[src/rtl/memphy_seq.sv]
// memphy_seq -- DDR PHY sequencer between the memory controller and the
// per-lane DDIO/DQS pad logic. Turns burst commands into cycle-exact DQ drive,
// DQS pre/postamble and read-capture windows, and can calibrate its own read
// latency with a known write/readback pattern.
//
// Ports:
//   clk, rst                 rising-edge clock, synchronous active-high reset
//   cmd_valid/cmd_ready      command handshake; cmd_we selects write/read
//   wr_data/wr_ready         write data, consumed on every wr_ready cycle
//   rd_data/rd_valid         registered read data, BURST cycles per read
//   cmd_issue/cmd_issue_we   one-cycle pulse to the command/address driver
//   ddrdqout/ddrdqt          DQ data and tristate (1 = released) to the pads
//   ddrdqspre                DQS pre/postamble drive request
//   ddrdqin                  data captured by the DDIO input registers
//   cal_start/cal_done/cal_fail  calibration pulse and sticky result flags
//   rl                       read latency currently in use
//
// Handshake: a command transfers on a cycle where cmd_valid && cmd_ready and
// cal_start is low; cmd_ready is high exactly while the sequencer is idle, and
// cal_start in the same cycle wins, so the command stays pending and is
// accepted only after the calibration returns to idle. wr_data has no valid:
// the producer must present fresh data on every cycle wr_ready is high.
module memphy_seq #(
  parameter int LANES   = 1,
  parameter int BURST   = 4,
  parameter int WL      = 2,
  parameter int RLMAX   = 15,
  parameter int RL_INIT = 5
) (
  input  logic                  clk,
  input  logic                  rst,
  input  logic                  cmd_valid,
  output logic                  cmd_ready,
  input  logic                  cmd_we,
  input  logic [16*LANES-1:0]   wr_data,
  output logic                  wr_ready,
  output logic [16*LANES-1:0]   rd_data,
  output logic                  rd_valid,
  output logic                  cmd_issue,
  output logic                  cmd_issue_we,
  output logic [16*LANES-1:0]   ddrdqout,
  output logic                  ddrdqt,
  output logic                  ddrdqspre,
  input  logic [16*LANES-1:0]   ddrdqin,
  input  logic                  cal_start,
  output logic                  cal_done,
  output logic                  cal_fail,
  output logic [3:0]            rl
);

  localparam int DW = 16 * LANES;
  // Counter spans the longest read window (RLMAX + BURST + 2); at least 5 bits
  // so the 4-bit rl always fits with headroom.
  localparam int CW_RAW = $clog2(RLMAX + BURST + 3);
  localparam int CW     = (CW_RAW > 5) ? CW_RAW : 5;

  localparam logic [CW-1:0] WL_M1     = CW'(WL - 1);
  localparam logic [CW-1:0] BURST_M1  = CW'(BURST - 1);
  localparam logic [CW-1:0] RLMAX_P1  = CW'(RLMAX + 1);
  localparam logic [CW-1:0] CNT_TWO   = CW'(2);
  localparam logic [CW-1:0] CNT_ONE   = CW'(1);

  typedef enum logic [3:0] {
    S_IDLE, S_WLAT, S_WDATA, S_WPOST, S_RWAIT,
    S_CWR, S_CWLAT, S_CWDATA, S_CWPOST, S_CRD
  } state_t;

  state_t         state_q, state_d;
  logic [CW-1:0]  cnt_q, cnt_d;
  logic [3:0]     rl_q, rl_d;
  logic [DW-1:0]  rd_data_q, rd_data_d;
  logic           rd_valid_q, rd_valid_d;
  logic           cal_done_q, cal_done_d;
  logic           cal_fail_q, cal_fail_d;
  logic           match0_q, match0_d;

  logic [CW-1:0]  rl_ext;
  logic           rd_window;

  // Calibration word k: 16'hA55A ^ (k * 16'h1111), replicated on every lane.
  function automatic logic [DW-1:0] cal_word(input logic [CW-1:0] k);
    logic [15:0] w;
    w = 16'hA55A ^ (16'(k) * 16'h1111);
    return {LANES{w}};
  endfunction

  assign rl_ext = {{(CW - 4){1'b0}}, rl_q};
  // In RWAIT the counter equals cycles since issue; capture while it lies in
  // [rl, rl + BURST - 1].
  assign rd_window = (cnt_q >= rl_ext) && (cnt_q < (rl_ext + CW'(BURST)));

  always_comb begin
    state_d      = state_q;
    cnt_d        = cnt_q + CNT_ONE;
    rl_d         = rl_q;
    rd_data_d    = rd_data_q;
    rd_valid_d   = 1'b0;
    cal_done_d   = cal_done_q;
    cal_fail_d   = cal_fail_q;
    // Remembers whether the previous cycle carried word 0 of the pattern.
    match0_d     = (ddrdqin == cal_word('0));
    cmd_ready    = 1'b0;
    wr_ready     = 1'b0;
    cmd_issue    = 1'b0;
    cmd_issue_we = 1'b0;
    ddrdqout     = '0;
    ddrdqt       = 1'b1;
    ddrdqspre    = 1'b0;

    case (state_q)
      S_IDLE: begin
        cmd_ready = 1'b1;
        cnt_d     = '0;
        if (cal_start) begin
          cal_done_d = 1'b0;
          cal_fail_d = 1'b0;
          state_d    = S_CWR;
        end else if (cmd_valid) begin
          state_d = cmd_we ? S_WLAT : S_RWAIT;
        end
      end
      S_WLAT: begin
        cmd_issue    = (cnt_q == '0);
        cmd_issue_we = (cnt_q == '0);
        ddrdqspre    = (cnt_q == WL_M1);
        if (cnt_q == WL_M1) begin
          state_d = S_WDATA;
          cnt_d   = '0;
        end
      end
      S_WDATA: begin
        ddrdqt   = 1'b0;
        wr_ready = 1'b1;
        ddrdqout = wr_data;
        if (cnt_q == BURST_M1) state_d = S_WPOST;
      end
      S_WPOST: begin
        ddrdqspre = 1'b1;
        state_d   = S_IDLE;
      end
      S_RWAIT: begin
        cmd_issue = (cnt_q == '0);
        if (rd_window) begin
          rd_valid_d = 1'b1;
          rd_data_d  = ddrdqin;
        end
        // Leave once the last rd_valid is being presented.
        if (cnt_q == (rl_ext + CW'(BURST))) state_d = S_IDLE;
      end
      // Internal write: CWR is the issue cycle, CWLAT the rest of WL, so the
      // combined timing matches WLAT exactly (including WL == 1).
      S_CWR, S_CWLAT: begin
        cmd_issue    = (state_q == S_CWR);
        cmd_issue_we = (state_q == S_CWR);
        ddrdqspre    = (cnt_q == WL_M1);
        if (cnt_q == WL_M1) begin
          state_d = S_CWDATA;
          cnt_d   = '0;
        end else begin
          state_d = S_CWLAT;
        end
      end
      S_CWDATA: begin
        ddrdqt   = 1'b0;
        ddrdqout = cal_word(cnt_q);
        if (cnt_q == BURST_M1) state_d = S_CWPOST;
      end
      S_CWPOST: begin
        ddrdqspre = 1'b1;
        state_d   = S_CRD;
        cnt_d     = '0;
      end
      S_CRD: begin
        cmd_issue = (cnt_q == '0);
        // Candidate latency c = cnt - 1: word0 seen at c, word1 now at c + 1.
        if ((cnt_q >= CNT_TWO) && match0_q && (ddrdqin == cal_word(CNT_ONE))) begin
          rl_d       = 4'(cnt_q - CNT_ONE);
          cal_done_d = 1'b1;
          state_d    = S_IDLE;
        end else if (cnt_q == RLMAX_P1) begin
          cal_fail_d = 1'b1;
          state_d    = S_IDLE;
        end
      end
      default: state_d = S_IDLE;
    endcase
  end

  always_ff @(posedge clk) begin
    if (rst) begin
      state_q    <= S_IDLE;
      cnt_q      <= '0;
      rl_q       <= 4'(RL_INIT);
      rd_data_q  <= '0;
      rd_valid_q <= 1'b0;
      cal_done_q <= 1'b0;
      cal_fail_q <= 1'b0;
      match0_q   <= 1'b0;
    end else begin
      state_q    <= state_d;
      cnt_q      <= cnt_d;
      rl_q       <= rl_d;
      rd_data_q  <= rd_data_d;
      rd_valid_q <= rd_valid_d;
      cal_done_q <= cal_done_d;
      cal_fail_q <= cal_fail_d;
      match0_q   <= match0_d;
    end
  end

  assign rd_data  = rd_data_q;
  assign rd_valid = rd_valid_q;
  assign cal_done = cal_done_q;
  assign cal_fail = cal_fail_q;
  assign rl       = rl_q;

endmodule

[config.mk]
export PLATFORM = asap7
export DESIGN_NAME = memphy_seq
export DESIGN_NICKNAME = d
export VERILOG_FILES = /design/src/rtl/memphy_seq.sv
export SDC_FILE = /design/constraint.sdc
export NUM_CORES = 1
export LEC_CHECK = 0
export BUFFER_PORTS_ARGS = -buffer_cell BUFx2_ASAP7_75t_R
export CAP_MARGIN = 20
export CORE_MARGIN = 2
export CORE_UTILIZATION = 48
export CORNER = BC
export DETAILED_ROUTE_END_ITERATION = 12
export PLACE_DENSITY_LB_ADDON = 0.15
export SETUP_SLACK_MARGIN = 30.0
export SKIP_CTS_REPAIR_TIMING = 1
export SYNTH_ARGS = -nofsm -noshare
export SYNTH_HDL_FRONTEND = slang
export SYNTH_SLANG_ARGS = --single-unit
[constraint.sdc]
# times in ps, capacitances in fF
create_clock -name clk -period 450 [get_ports clk]
set_input_delay 67.5 -clock clk [delete_from_list [all_inputs] [get_ports clk]]
set_output_delay 67.5 -clock clk [all_outputs]
set_load 3 [all_outputs]
==> results.toml, run 1 <==
[run_status]
status = "finished, final reports clean"

[clock_tree]
cts.reportedPaths.clkPinSlew_ps = 27
cts_tree = "built"
cts_max_path_buffers = 2
htree_levels = 2
cts_root_buf = "BUFx2"
clkSinkCount = 33
cts_buffers = 5
clk_latency_ps = 39

[cells_and_area]
multi_input_area_um2 = 19.6
fin_nets = 384
fin_area_um2 = 40.1
drive_gt1_frac = 0.431
area_delta_synth_final_pct = 19.8
finish.utilization = 0.599
fill_cells = 387
regArea_um2 = 9.62
diodes = 0

[timing]
finalSetupTns_ps = 0
grt_setup_unrepaired = "false"
finClkSkew_ps = 3.23
hold_viol = 0
slew_violations = 0
worst_slew_pin_slew_ps = 108
fin_crit_sh = 0.704
final.min_clock_period_ps = 317
setup_violations = 0
fmax_mhz = 3160
slew-limit-headroom = 0.662

[logic_synthesis]
syn_avg_cell_area_um2 = 0.119
synth_top_flop_cell = "DFFHQNx1"
synth_xor_area_frac = 0.0532
syn_inst = 281
ys_async_sr_fraction = 0
synth_fa_ha_area_frac = 0
synth.distinct_cells = 36
ys_warn_count = 1
synth_area_um2 = 33.4
ys_seq_area_frac = 0.288
ys_ff_latch = 33
synth_comb_area_leader = "compound AO/OA/AOI/OAI gates"
synth_compound_area_frac = 0.301
yosys.area_share.simple = 0.231
syn-num-nets = 318

[pwr]
p_leak_nw = 27.6
ir_worst_vdd_mv = 2.40
p_total_mw = 0.493
power.density_nw_per_um2 = 12300

[setup_path]
critPathMaxStageDelay_ps = 69
crit_path_end_kind = "output pin"
required_ps = 383
cp-start-kind = "flop"
arrival_ps = 249
crit_start = "state_q[1]$_SDFFE_PP0P_"
cp_cell_sequence = "INVx1 > AND4x1 > AO22x1 > BUFx2"
cpMaxStageDelayCell = "DFFHQNx1"
crit_buf_inv = 2
critical_path_class = "reg2out"
crit_fanout = 18
path_delay_family = "flip-flops"
r2r-start = "cnt_q[4]$_SDFF_PP0_"

[placed_design]
gp_congestion = 0.561
placed_cell_area_um2 = 38.8
port-buffer-count = 81
dp_hpwl_um = 657

[grt]
grt_max_degree = 25
grt-ovfl-total = 0
grt_pass1_vias = 2470
grt_pass1_wl_mm = 1.29
track_usage = 0.0652

[drt]
num_vias = 2735
drcViolationCount = 0
wire_per_inst_um = 2.03
drt-total-wl_um = 829
ant_nets = 0
drt-initial-drc-count = 112
firstDrtPassIters = 2
vias_per_cell = 6.70

[floorplan]
rows = 30
pin_count = 82
design.die.area_um2 = 152
dieWidth_um = 12.3
dieHeight_um = 12.3
start_util = 0.500
core_um2 = 66.9

[min_path]
min_from = "ddrdqin[0]"
hold_class = "in2reg"

[job]
max_cap_violations = 0
[final timing paths]
check | to | slack [ps] | cells after the start
setup / recovery | ddrdqout[0] | 133 | 4
hold / removal | match0_q$_SDFF_PP0_ | 44 | 3
setup reg to reg | rd_data[4]$_SDFFE_PP0P_ | 166 | 6
hold reg to reg | cal_done$_SDFFE_PP0P_ | 47 | 2
[cell usage after synthesis (3+ instances only)]
master    count  area share
NOR3x1        3       0.014
DFFHQNx1     33        0.29
OR3x1         9       0.024
BUFx3         5       0.013
OA211x2      21       0.073
OAI21x1       4       0.014
AND3x1       13       0.034
AO21x1       34       0.089
XNOR2x2       6       0.029
OA21x2       10       0.031
BUFx2        10       0.022
AND2x2        8       0.021
BUFx6f        6       0.026
AND4x1        9       0.027
NOR2x1        9       0.024
NAND2x1      12       0.031
AO22x1        8       0.031
OR4x1         9       0.027
INVx1        41       0.054
XOR2x2        4       0.019
OR2x2         5       0.013
AOI21x1       5       0.017
[cells in the final DEF (no fill, tap or decap), types with 2 or more instances in the layout]
cell,count
AO221x1,2
INVx1,41
OA21x2,10
AND3x1,13
NAND2x1,12
OR5x1,2
OR4x1,9
OAI21x1,4
AND4x1,9
AO32x1,2
OR2x2,5
NOR2x1,9
BUFx2,86
XNOR2x2,6
DFFHQNx1,33
AO21x1,34
BUFx12,2
OR3x1,9
NOR3x1,3
OA211x2,21
XOR2x2,4
AOI21x1,5
AO22x1,8
AND2x2,8
[report_power, final]
group | switching [mW] | internal, mW
logic | 0.109 | 0.111
clock network | 0.0428 | 0.0744
registers | 0.0296 | 0.127
total | 0.181 | 0.312
[routing by layer]
layer	global-route usage	share of wire	wire length, um	vias to the layer above
M5	0.0202	0.037	31	0
M4	0.0484	0.15	125	31
M7	0	0	0	-
M1	-	-	-	1112
M3	0.112	0.42	346	168
M2	0.141	0.39	326	1424
M6	0	0	0	0
[cell families (layout without fill, tap and decap cells)]
kind of cell / after synthesis / count (layout)
xor gates and xnor gates: 11 / 11
DFF: 33 / 33
buffers and inverters: 65 / 132
AOI/OAI and AO/OA: 91 / 91
and+or+nand+nor: 81 / 81
[state kept, by name, indices dropped and copies added (netlist names)]
signal,count
rd_valid,1
rd_data,16
rl,4
state_q,4
cal_fail,1
cal_done,1
cnt_q,5
match0_q,1
[cell type report]
cell class	instances	share of cell area
inverters	43	0.0488
well taps	60	0.0437
repair buffers	81	0.147
flip-flops and latches	33	0.240
clock buffers	8	0.0317
multi-input cells	183	0.488
[worst register-to-register path: stages (launching register included)]
cell and delay [ps]:
DFFHQNx1 72, INVx1 25, OR4x1 33, AO32x1 25
AND4x1 46, NAND2x2 45, OA211x2 29
[stage by stage]
step,cells,hold WS [ps],setup WS (ps)
after floorplan,281,44.4,203
after global placement,400,46.3,169
after detailed placement,400,46.9,167
after CTS,408,43.1,136
after global routing,408,43.8,123
final,408,44.2,133
(Power assumes the default switching activity.)
==> inputs of run 2 (changes only) <==
Settings changed: ABC_AREA from default to 1.
Clock period 450 ps to 320 ps, I/O delays scaled along.
==> results.toml, run 2 <==
[setup_path]
critical_path_class = "reg2out"
cp-start-kind = "flop"
crit_buf_inv = 1
crit_path_end_kind = "output pin"
arrival_ps = 233
crit_fanout = 8
cpMaxStageDelayCell = "DFFHQNx2"
cp_common_cell = "NOR2x1"
required_ps = 272
critPathMaxStageDelay_ps = 56
path_delay_family = "simple AND/OR/NAND/NOR gates"
cp_cell_sequence = "NOR2x1 > AND2x2 > NAND2x1 > XOR2x2 > NOR2x1 > AO21x1 > BUFx2"

[logic_synthesis]
synth_xor_area_frac = 0.0460
synth_area_leaders = "DFFHQNx1, NOR2x2, OAI21x1, NOR2x1, INVx1"
synth_area_um2 = 39.3
synth_compound_area_frac = 0.216
synth_top_flop_cell = "DFFHQNx1"
synth_common_cells = "INVx1, DFFHQNx1, NOR2x1, OAI21x1"
ys_seq_area_frac = 0.245
synth.most_common_cell = "INVx1"
syn-num-nets = 372
ys_ff_latch = 33
syn_avg_cell_area_um2 = 0.117
synth_top_area_cell = "DFFHQNx1"
synth.distinct_cells = 33
synth_fa_ha_area_frac = 0.00334
yosys.area_share.simple = 0.370
ys_async_sr_fraction = 0
ys_warn_count = 1
synth.top_cell.area_share = 0.245
syn_inst = 335
synth_comb_area_leader = "simple AND/OR/NAND/NOR gates"

[grt]
track_usage = 0.0609
grt_pass1_vias = 2829
grt_pass1_wl_mm = 1.33
grt-ovfl-total = 0
grt_max_degree = 34

[floorplan]
dieWidth_um = 13.1
start_util = 0.508
core_um2 = 77.4
rows = 32
design.die.area_um2 = 170
dieHeight_um = 13.1
pin_count = 82

[drt]
wire_per_inst_um = 1.75
vias_per_cell = 6.11
num_vias = 2906
ant_nets = 0
drt-initial-drc-count = 92
drcViolationCount = 0
firstDrtPassIters = 3
drt-total-wl_um = 835

[timing]
final.min_clock_period_ps = 281
setup_ws_ps = 39.2
fin_crit_sh = 0.878
hold_viol = 0
setup_violations = 0
finClkSkew_ps = 2.74
slew_violations = 0
fmax_mhz = 3560
finalSetupTns_ps = 0
worst_slew_pin_slew_ps = 117
slew-limit-headroom = 0.634
grt_setup_unrepaired = "false"

[pwr]
ir_worst_vdd_mv = 6.35
power.density_nw_per_um2 = 15800
p_leak_nw = 31.1

[clock_tree]
htree_levels = 2
cts_max_path_buffers = 2
cts.reportedPaths.clkPinSlew_ps = 22
cts_tree = "built"
cts_root_buf = "BUFx2"
clkSinkCount = 33
clk_latency_ps = 37
cts_buffers = 5

[cells_and_area]
final_cell_mix = "BUFx2, INVx1, DFFHQNx1"
fin_nets = 448
diodes = 0
drive_gt1_frac = 0.422
largest_reg_flops = 16
final_common_cell = "BUFx2"
area_delta_synth_final_pct = 18.4

[run_status]
status = "finished, final reports clean"

[placed_design]
place_ws_ps = 70.3
port-buffer-count = 81
gp_congestion = 0.553
dp_hpwl_um = 705

[job]
max_cap_violations = 0

[min_path]
hold_class = "in2reg"
-- run 2: changes by cell type after synthesis, sizes merged, moves of 15 or more --
cell / previous run / this run
INV: 43 / 64
OAI21: 4 / 30
NOR2: 9 / 54
AND2: 8 / 26
NAND2: 13 / 28
OA211: 21 / 1
AO21: 34 / 11
-- run 2: worst paths after layout --
path	slack, ps	from	cells after the start	to
setup / recovery	39	cnt_q[1]$_SDFF_PP0_	7	ddrdqout[7]
hold / removal	25	rst	2	state_q[2]$_SDFFE_PP0P_
setup reg to reg	66	rl[2]$_SDFFE_PP1P_	7	rd_data[5]$_SDFFE_PP0P_
hold reg to reg	40	rl[0]$_SDFFE_PP1P_	1	rl[0]$_SDFFE_PP1P_
-- run 2: kinds of logic after synthesis --
| kind of cell | after synthesis |
|---|---|
| compound gates | 76 |
| xor+xnor | 11 |
| fa+ha+maj | 1 |
| buf+inv | 79 |
| flops | 33 |
| simple gates | 135 |
-- run 2: metal layers --
metal  GRT usage  routed length, um  part of all wire
M4        0.0277                 72             0.086
M3         0.118                392              0.47
M7             0                  0                 0
M2         0.123                299              0.36
M6             0                  0                 0
M5        0.0293                 69             0.083
-- run 2: cell type report --
cell class,instances,area [um2]
Sequential cell,33,9.65
Inverter,64,2.93
Fill cell,464,30.9
Timing Repair Buffer,84,6.17
Tap cell,64,1.87
Clock buffer,8,0.904
Multi-Input combinational cell,223,25.0
-- run 2: per-stage QoR --
stage / cell area, um2 / hold WS, ps / cells / total power [mW] / utilization
2_1_floorplan: 39.3 / 38.1 / 335 / 0.552 / -
3_3_place_gp: 45.6 / 39.9 / 468 / 0.621 / 0.588
3_5_place_dp: 45.6 / 40.1 / 468 / 0.620 / 0.588
4_1_cts: 46.5 / 24.2 / 476 / 0.738 / 0.600
5_1_grt: 46.6 / 23.3 / 476 / 0.761 / 0.601
6_report: 46.6 / 25.0 / 476 / 0.735 / 0.601
-- run 2: report_power, final --
| group | total [mW] | internal (mW) | leakage, nW | switching [mW] |
|---|---|---|---|---|
| clock | 0.121 | 0.0670 | 0.718 | 0.0541 |
| combinational | 0.412 | 0.160 | 24.9 | 0.251 |
| sequential | 0.202 | 0.177 | 5.44 | 0.0256 |
| total | 0.735 | 0.404 | 31.1 | 0.331 |
